==> src/rtl/inst_fetch.sv <==
// Instruction-fetch stage: owns the PC, reads the async ROM and fills
// the IF/ID register under a valid/ready handshake toward decode.
module inst_fetch #(
    parameter logic [31:0] RESET_PC  = 32'h0000_0000,
    parameter int          ROM_DEPTH = 20,
    parameter int          ADDR_W    = 5
) (
    input  logic              clk,
    input  logic              rst,
    output logic [ADDR_W-1:0] rom_addr,
    input  logic [31:0]       rom_inst,
    input  logic              id_ready,
    input  logic              redirect,
    input  logic [31:0]       redirect_pc,
    output logic              if_valid,
    output logic [31:0]       if_inst,
    output logic [31:0]       if_pc,
    output logic              fetch_err,
    output logic [31:0]       fetch_cnt
);

    typedef enum logic {
        RUN,
        HALT
    } state_t;

    localparam logic [ADDR_W:0] DEPTH = (ADDR_W+1)'(ROM_DEPTH);

    state_t      state;
    logic [31:0] pc;
    logic        fire;
    logic        bad;
    logic        handoff;
    logic        do_fetch;
    logic        do_fault;

    assign rom_addr = pc[ADDR_W+1:2];

    assign bad = (pc[1:0] != 2'b00)
              || ({1'b0, rom_addr} >= DEPTH)
              || (pc[31:ADDR_W+2] != '0);

    assign fire     = (state == RUN) && (!if_valid || id_ready);
    assign handoff  = if_valid && id_ready && !redirect;
    // A redirect wins over any fetch, so a wrong-path bad pc never faults.
    assign do_fetch = !redirect && fire && !bad;
    assign do_fault = !redirect && fire && bad;

    always_ff @(posedge clk) begin
        if (rst) begin
            state     <= RUN;
            pc        <= RESET_PC;
            if_valid  <= 1'b0;
            if_inst   <= '0;
            if_pc     <= '0;
            fetch_err <= 1'b0;
            fetch_cnt <= '0;
        end else begin
            if (handoff) begin
                fetch_cnt <= fetch_cnt + 32'd1;
            end
            unique case (1'b1)
                redirect: begin
                    pc        <= redirect_pc;
                    if_valid  <= 1'b0;
                    state     <= RUN;
                    fetch_err <= 1'b0;
                end
                do_fetch: begin
                    if_inst  <= rom_inst;
                    if_pc    <= pc;
                    if_valid <= 1'b1;
                    pc       <= pc + 32'd4;
                end
                do_fault: begin
                    if_valid  <= 1'b0;
                    state     <= HALT;
                    fetch_err <= 1'b1;
                end
                default: begin
                end
            endcase
        end
    end

endmodule

==> config.mk <==
export PLATFORM = asap7
export DESIGN_NAME = inst_fetch
export DESIGN_NICKNAME = d
export VERILOG_FILES = /design/src/rtl/inst_fetch.sv
export SDC_FILE = /design/constraint.sdc
export NUM_CORES = 1
export LEC_CHECK = 0
export BUFFER_PORTS_ARGS = -buffer_cell BUFx3_ASAP7_75t_R
export CAP_MARGIN = 20
export CORE_UTILIZATION = 54
export CORNER = TC
export CTS_BUF_LIST = BUFx16f_ASAP7_75t_R
export DETAILED_ROUTE_END_ITERATION = 6
export HOLD_SLACK_MARGIN = 5.0
export PLACE_DENSITY = 0.89
export SETUP_SLACK_MARGIN = 40.0
export SLEW_MARGIN = 10
export SYNTH_ARGS = -nofsm -noshare
export SYNTH_HDL_FRONTEND = slang
export SYNTH_SLANG_ARGS = --single-unit
==> constraint.sdc <==
# times in ps, capacitances in fF
create_clock -name clk -period 404 [get_ports clk]
set_input_delay 0 -clock clk [delete_from_list [all_inputs] [get_ports clk]]
set_output_delay 0 -clock clk [all_outputs]
set_load 1 [all_outputs]
==> asap7_excerpts/config.mk <==
# Excerpt of asap7/config.mk
# A value set with ?= is a default, which the design's own settings replace.
export DONT_USE_CELLS          = *x1p*_ASAP7* *xp*_ASAP7*
export DONT_USE_CELLS          += SDF* ICG*
export IO_PLACER_H             ?= M4
export IO_PLACER_V             ?= M5
export PLACE_DENSITY ?= 0.60
export MIN_ROUTING_LAYER       ?= M2
export MIN_CLK_ROUTING_LAYER   ?= M4
export MAX_ROUTING_LAYER       ?= M7
==> asap7_excerpts/tech.lef <==
# Excerpt of asap7/lef/asap7_tech_1x_201209.lef
LAYER M2
  TYPE ROUTING ;
  DIRECTION HORIZONTAL ;
  WIDTH 0.018 ;
  PITCH 0.045 0.036 ;
END M2
LAYER M3
  TYPE ROUTING ;
  DIRECTION VERTICAL ;
  PITCH 0.036 ;
  WIDTH 0.018 ;
END M3
LAYER M4
  TYPE ROUTING ;
  DIRECTION HORIZONTAL ;
  PITCH 0.048 ;
  WIDTH 0.024 ;
END M4
LAYER M5
  TYPE ROUTING ;
  DIRECTION VERTICAL ;
  PITCH 0.048 ;
  WIDTH 0.024 ;
END M5
LAYER M6
  TYPE ROUTING ;
  DIRECTION HORIZONTAL ;
  PITCH 0.064 ;
  WIDTH 0.032 ;
END M6
LAYER M7
  TYPE ROUTING ;
  DIRECTION VERTICAL ;
  PITCH 0.064 ;
  WIDTH 0.032 ;
  TYPE ROUTING ;
  DIRECTION VERTICAL ;
END M7
# Excerpt of asap7/lef/asap7sc7p5t_28_R_1x_220121a.lef
SITE asap7sc7p5t
  CLASS CORE ;
  SIZE 0.054 BY 0.270 ;
END asap7sc7p5t
==> asap7_excerpts/setRC.tcl <==
# Excerpt of asap7/setRC.tcl
# kohm/um and fF/um, for estimates until the routed wires are extracted.
set_layer_rc -layer M2 -resistance 4.62311E-02 -capacitance 1.84542E-01
set_layer_rc -layer M3 -resistance 3.63251E-02 -capacitance 1.53955E-01
set_layer_rc -layer M4 -resistance 2.03083E-02 -capacitance 1.89434E-01
set_layer_rc -layer M5 -resistance 1.93005E-02 -capacitance 1.71593E-01
set_layer_rc -layer M6 -resistance 1.18619E-02 -capacitance 1.76146E-01
set_layer_rc -layer M7 -resistance 1.25311E-02 -capacitance 1.47030E-01
set_wire_rc -signal -resistance 3.23151E-02 -capacitance 1.73323E-01
set_wire_rc -clock -resistance 5.13971E-02 -capacitance 1.44549E-01
==> asap7_excerpts/cells.lib <==
/* Excerpt of the cell library that the flow read, with its values unchanged. Cells: for some kinds
   of gate, the type with the most instances after synthesis. It also covers part of the worst setup
   path after layout. Delay tables are given for some arcs of that path. All files have the units
   and conditions of the first. Other cells, attributes and tables are omitted. */
/* asap7/lib/NLDM/asap7sc7p5t_AO_RVT_TT_nldm_211120.lib.gz */
library (asap7sc7p5t_AO_RVT_TT_nldm_211120) {
  delay_model : table_lookup;
  capacitive_load_unit (1,ff);
  leakage_power_unit : "1pW";
  time_unit : "1ps";
  voltage_unit : "1V";
  nom_temperature : 25;
  nom_voltage : 0.7;
  operating_conditions (PVT_0P7V_25C) {
    process : 1;
    temperature : 25;
    voltage : 0.7;
  }
  cell (AO21x1_ASAP7_75t_R) {
    area : 0.08748;
    leakage_power () {
      value : 121.333;
    }
    pin (Y) {
      direction : output;
      function : "(A1 * A2) + (B)";
    }
    pin (A1) {
      direction : input;
      capacitance : 0.556025;
    }
    pin (A2) {
      direction : input;
      capacitance : 0.57002;
    }
    pin (B) {
      direction : input;
      capacitance : 0.570737;
    }
  }
}
/* asap7/lib/NLDM/asap7sc7p5t_INVBUF_RVT_TT_nldm_220122.lib.gz */
library (asap7sc7p5t_INVBUF_RVT_TT_nldm_211120) {
  lu_table_template (delay_template_7x7_x1) {
    variable_1 : input_net_transition;
    variable_2 : total_output_net_capacitance;
  }
  cell (BUFx6f_ASAP7_75t_R) {
    area : 0.1458;
    pin (Y) {
      direction : output;
      function : "A";
      timing () {
        related_pin : "A";
        timing_sense : positive_unate;
        timing_type : combinational;
        cell_fall (delay_template_7x7_x1) {
          index_1 ("5, 10, 20, 40, 80, 160, 320");
          index_2 ("2.88, 5.76, 11.52, 23.04, 46.08, 92.16, 184.32");
          values ( \
            "15.8558, 18.1043, 21.8641, 28.5753, 41.4033, 66.7055, 117.228", \
            "17.6858, 19.9362, 23.7036, 30.4251, 43.2495, 68.5685, 119.083", \
            "21.2604, 23.4789, 27.2467, 33.9522, 46.7578, 72.028, 122.543", \
            "27.2737, 29.6023, 33.501, 40.2615, 53.0502, 78.4474, 128.971", \
            "35.5785, 38.1133, 42.1747, 49.1103, 61.9839, 87.2891, 137.748", \
            "46.8189, 49.6562, 54.0969, 61.3466, 74.2953, 99.6163, 150.213", \
            "62.2754, 65.5446, 70.569, 78.3292, 91.6669, 116.761, 167" \
          );
        }
      }
    }
    pin (A) {
      direction : input;
      capacitance : 1.20287;
    }
  }
  cell (INVx1_ASAP7_75t_R) {
    area : 0.04374;
    leakage_power () {
      value : 51.1588;
    }
    pin (Y) {
      direction : output;
      function : "!A";
    }
    pin (A) {
      direction : input;
      capacitance : 0.619928;
    }
  }
}
/* asap7/lib/NLDM/asap7sc7p5t_SEQ_RVT_TT_nldm_220123.lib */
library (asap7sc7p5t_SEQ_RVT_TT_nldm_220123) {
  cell (DFFHQNx1_ASAP7_75t_R) {
    area : 0.2916;
    leakage_power () {
      value : 229.737;
    }
    pin (QN) {
      direction : output;
      function : "IQN";
    }
    pin (CLK) {
      direction : input;
      capacitance : 0.474736;
    }
    pin (D) {
      direction : input;
      capacitance : 0.558822;
    }
    ff (IQN,IQNN) {
      clocked_on : "CLK";
      next_state : "!D";
    }
  }
}
/* asap7/lib/NLDM/asap7sc7p5t_SIMPLE_RVT_TT_nldm_211120.lib.gz */
library (asap7sc7p5t_SIMPLE_RVT_TT_nldm_211120) {
  lu_table_template (delay_template_7x7_x1) {
    variable_1 : input_net_transition;
    variable_2 : total_output_net_capacitance;
  }
  cell (AND5x1_ASAP7_75t_R) {
    area : 0.11664;
    pin (Y) {
      direction : output;
      function : "(A * B * C * D * E)";
      timing () {
        related_pin : "E";
        timing_sense : positive_unate;
        timing_type : combinational;
        cell_rise (delay_template_7x7_x1) {
          index_1 ("5, 10, 20, 40, 80, 160, 320");
          index_2 ("5.76, 11.52, 23.04, 46.08, 92.16, 184.32, 368.64");
          values ( \
            "60.6385, 84.1885, 129.857, 220.712, 402.285, 765.358, 1491.16", \
            "61.6169, 85.1596, 130.832, 221.673, 403.258, 766.331, 1492.13", \
            "63.2084, 86.7433, 132.407, 223.264, 404.848, 767.922, 1493.72", \
            "65.7611, 89.3145, 134.986, 225.854, 407.423, 770.498, 1496.3", \
            "69.8445, 93.4479, 139.169, 230.035, 411.609, 774.541, 1500.48", \
            "75.2529, 99.0913, 145.077, 236.026, 417.502, 780.467, 1506.36", \
            "82.703, 106.835, 152.879, 243.945, 425.784, 788.803, 1514.52" \
          );
        }
      }
    }
    pin (A) {
      direction : input;
      capacitance : 0.515454;
    }
    pin (B) {
      direction : input;
      capacitance : 0.467662;
    }
    pin (C) {
      direction : input;
      capacitance : 0.466734;
    }
    pin (D) {
      direction : input;
      capacitance : 0.468173;
    }
    pin (E) {
      direction : input;
      capacitance : 0.505024;
    }
  }
  cell (NAND2x1_ASAP7_75t_R) {
    area : 0.08748;
    pin (Y) {
      direction : output;
      function : "(!A) + (!B)";
      timing () {
        related_pin : "A";
        timing_sense : negative_unate;
        timing_type : combinational;
        cell_fall (delay_template_7x7_x1) {
          index_1 ("5, 10, 20, 40, 80, 160, 320");
          index_2 ("0.72, 1.44, 2.88, 5.76, 11.52, 23.04, 46.08");
          values ( \
            "7.47976, 9.5856, 13.7298, 21.9732, 38.4309, 71.3278, 137.124", \
            "8.81233, 10.9406, 15.108, 23.3538, 39.8414, 72.7334, 138.525", \
            "10.6367, 13.1409, 17.5877, 25.8649, 42.3261, 75.2554, 141.041", \
            "13.2224, 16.3091, 21.5071, 30.6774, 47.2905, 80.2345, 145.816", \
            "16.2852, 20.5129, 27.1652, 38.1793, 56.6533, 89.7456, 155.222", \
            "19.0939, 25.0875, 34.4201, 48.9438, 71.4605, 108.493, 174.931", \
            "19.7212, 28.5903, 42.0332, 62.3251, 92.2146, 137.981, 212.166" \
          );
        }
      }
    }
    pin (A) {
      direction : input;
      capacitance : 0.990183;
    }
    pin (B) {
      direction : input;
      capacitance : 0.990331;
    }
  }
}
; ---- Cells and area after synthesis, for the excerpt's cell types
[synth_cell_usage]
columns = cell_type, count, area_um2
row1 = DFFHQNx1, 130, 37.908
row2 = INVx1, 108, 4.724
row3 = AO21x1, 61, 5.336
row4 = NAND2x1, 8, 0.700
row5 = AND5x1, 7, 0.816
row6 = BUFx6f, 5, 0.729
row7 = types not in the excerpt (27), 313, 31.726
row8 = total, 632, 81.940

; ---- Worst setup path after layout, arc by arc
; With extracted wires. A load is pins plus wire; the timer also models wire resistance, so a delay can differ from the table's value at that load.
[layout_path_start]
path_kind = reg2reg
launch_clk_at_ps = 58.2
[layout_path_arcs]
columns = cell_type, pins, edge_in_out, wire_delay_in_ps, input_transition_ps, fanout, load_fF, cell_delay_ps
row1 = DFFHQNx1, CLK -> QN, rise -> rise, 0.0, 10.4, 2, 1.99, 56.6
row2 = AND4x1, C -> Y, rise -> rise, 0.1, 29.8, 1, 0.66, 33.2
row3 = AND5x1, E -> Y, rise -> rise, 0.1, 14.1, 3, 2.09, 47.2
row4 = AND2x2, A -> Y, rise -> rise, 0.2, 27.9, 11, 8.70, 39.9
row5 = NAND2x1, A -> Y, rise -> fall, 1.2, 45.4, 16, 14.00, 53.1
row6 = BUFx6f, A -> Y, fall -> fall, 5.8, 99.0, 24, 16.30, 47.1
row7 = OA211x2, A2 -> Y, fall -> fall, 2.6, 28.6, 1, 0.96, 37.3
row8 = BUFx2, A -> Y, fall -> fall, 0.1, 15.7, 1, 0.91, 21.1
[layout_path_end]
arrival_ps = 403.9
required_time_ps = 455.7
setup_slack_ps = 51.8

==> impl_metrics.json <==
{
  "clkSlewWorstSetupHoldPaths_ps": 11,
  "setup_viol": 0,
  "nets": 990,
  "yosys-top-cells-count": "130 x DFFHQNx1, 108 x INVx1, 61 x AO21x1",
  "crit_arrival_ps": 404,
  "numCtsBuffers": 17,
  "power_density_nw_per_um2": 8600,
  "synth_area_um2": 81.9,
  "diodes": 0,
  "p_total_mw": 0.974,
  "cp-end-kind": "register",
  "clock.fmax_ghz": 2.84,
  "n_fill_cell": 572,
  "cap_viol_max_count": 0,
  "synthCells": 632,
  "start_util": 0.550,
  "place.gp.congestion": 0.560,
  "peakVddDrop_mv": 4.16,
  "wl_per_cell_um": 1.94,
  "finalClockSkew_ps": 6.50,
  "grtUsageTotal": 0.120,
  "place_area_um2": 96.5,
  "drt_pre_antenna_iters": 4,
  "tightest_slew_ps": 163,
  "vias": 6750,
  "critical_path_class": "register to register",
  "yosys.cell_types.count": 33,
  "yosys.area.top_type": "DFFHQNx1",
  "totalWireLength_um": 1980,
  "dp_cells": 855,
  "dieHeight_um": 14.3,
  "min_period_ps": 352,
  "wl_m2_um": 668,
  "yosysMostFrequentCell": "DFFHQNx1",
  "clock_sinks": 130,
  "first_global_vias": 6625,
  "ant_nets": 0,
  "fp.dieW_um": 14.3,
  "synth_seq_area_share": 0.463,
  "syn_to_final_growth_pct": 38.2,
  "drc_errors": 0,
  "clock_latency_ps": 58,
  "synth.top_cell.area_share": 0.463,
  "pin_count": 171,
  "fin_cells": 1023,
  "synth_fp_nets": 700,
  "required_ps": 456,
  "die_area_um2": 205,
  "dr_wl_m3_um": 1010,
  "crit_fanout": 24,
  "fin_crit_sh": 0.872,
  "hold_class": "input port to register",
  "htreeDepth": 4,
  "reg2reg_depth": 7,
  "grt_setup_unrepaired": "no",
  "slew_violations": 0,
  "avgViaCountPerCell": 6.60,
  "dp_hpwl_um": 1260,
  "post-route-cell-area_um2": 113,
  "port_buffers": 170,
  "cts_tree": "built",
  "postSynthAreaPerCell_um2": 0.130,
  "slew_headroom": 0.491,
  "synth.top_cells.by_area": "DFFHQNx1 46%, AO21x1 6.5%, NOR2x1 6.1%",
  "setup-tns-final_ps": 0,
  "wl_m4_um": 186,
  "cts_root_buf": "BUFx16f",
  "yosysWarningCount": 1,
  "clk_path_buf_depth": 2,
  "finalHoldViolations": 0,
  "synthArstFlopShare": 0,
  "grt_pass1_wl_um": 3210,
  "holdPathStages": 4,
  "synth_flop_cell": "DFFHQNx1",
  "outcome": "complete, no violations",
  "rows": 45,
  "initialDrtViolationCount": 146,
  "overflow": 0,
  "drive_gt1_frac": 0.478,
  "core-area_um2": 149,
  "cts_setup_buffers": 0,
  "grt_max_degree": 52,
  "ys_seq_elements": 130,
  "cp-start-kind": "register",
  "power_leakage_nw": 119
}
[kinds of logic after synthesis]
group           synth area share
buf+inv                    0.104
xor+xnor                  0.0370
simple gates               0.228
compound gates             0.168
flops                      0.463
[metrics by stage]
step / worst slack, ps / utilization / hold WS [ps]
global placement: 83.9 / 0.648 / 26.3
finish: 51.8 / 0.760 / 8.79
global route: 47.8 / 0.760 / 6.69
CTS: 62.2 / 0.760 / 5.06
floorplan: 108 / - / 18.0
detailed placement: 74.4 / 0.648 / 26.9
[cell usage in the layout, fill, tap and decap left out]
cell type and n:
AND2x2 45, AND2x4 1, AND3x1 15, AND3x2 3
AND4x1 5, AND5x1 7, AO21x1 61, AO221x1 3
AO22x1 2, AO31x2 1, AO32x1 1, AOI211x1 5
AOI21x1 6, BUFx16f 19, BUFx2 138, BUFx3 177
BUFx6f 2, DFFHQNx1 130, INVx1 112, INVx2 6
INVx3 1, NAND2x1 8, NAND3x1 1, NOR2x1 57
OA211x2 36, OA21x2 2, OA31x2 1, OAI21x1 10
OR2x2 5, OR2x6 1, OR3x1 29, OR4x1 17
OR5x1 8, XNOR2x1 10, XNOR2x2 8
[worst paths after layout]
check	startpoint	end	slack [ps]
setup / recovery	pc[15]	if_inst[4]	52
hold / removal	rom_inst[1]	if_inst[1]	9
setup reg to reg	pc[15]	if_inst[4]	52
hold reg to reg	if_pc[28]	if_pc[28]	55
[sequential cells by signal (all words and copies together), names as in the netlist]
| signal | cells |
|---|---|
| if_inst | 32 |
| fetch_err | 1 |
| if_pc | 32 |
| fetch_cnt | 32 |
| if_valid | 1 |
| pc | 32 |
[report_power, final]
group	internal, mW	switching, mW	total [mW]
logic	0.0476	0.0355	0.0832
registers	0.393	0.00544	0.398
clock network	0.325	0.167	0.492
[what timing repair did]
| action | 4_1_cts | 5_1_grt |
|---|---|---|
| endpoints found under the setup margin | 0 | 0 |
| hold endpoints to repair | 76 | 0 |
| resized for setup | 0 | 0 |
| hold buffers | 138 | 0 |
[per-layer routing]
| layer | vias to the layer above | share of wire | track usage |
|---|---|---|---|
| M7 | - | 0 | 0 |
| M6 | 0 | 0 | 0 |
| M5 | 0 | 0.060 | 0.0522 |
| M4 | 126 | 0.094 | 0.0371 |
| M3 | 458 | 0.51 | 0.251 |
| M2 | 3531 | 0.34 | 0.241 |
| M1 | 2635 | - | - |
[cell type report]
type,count,area (µm²),share of cell area
Sequential cell,130,37.9,0.335
Multi-Input combinational cell,348,35.5,0.313
Timing Repair Buffer,317,25.8,0.228
Clock buffer,19,6.09,0.0538
Inverter,108,4.74,0.0418
Tap cell,90,2.62,0.0232
Clock inverter,11,0.583,0.00515
[worst max-delay path, cell delays in order (launching register included)]
cell,delay [ps]
DFFHQNx1,57
AND4x1,33
AND5x1,47
AND2x2,40
NAND2x1,53
BUFx6f,47
OA211x2,37
BUFx2,21
Note: power is estimated with default switching activity, not from simulation.
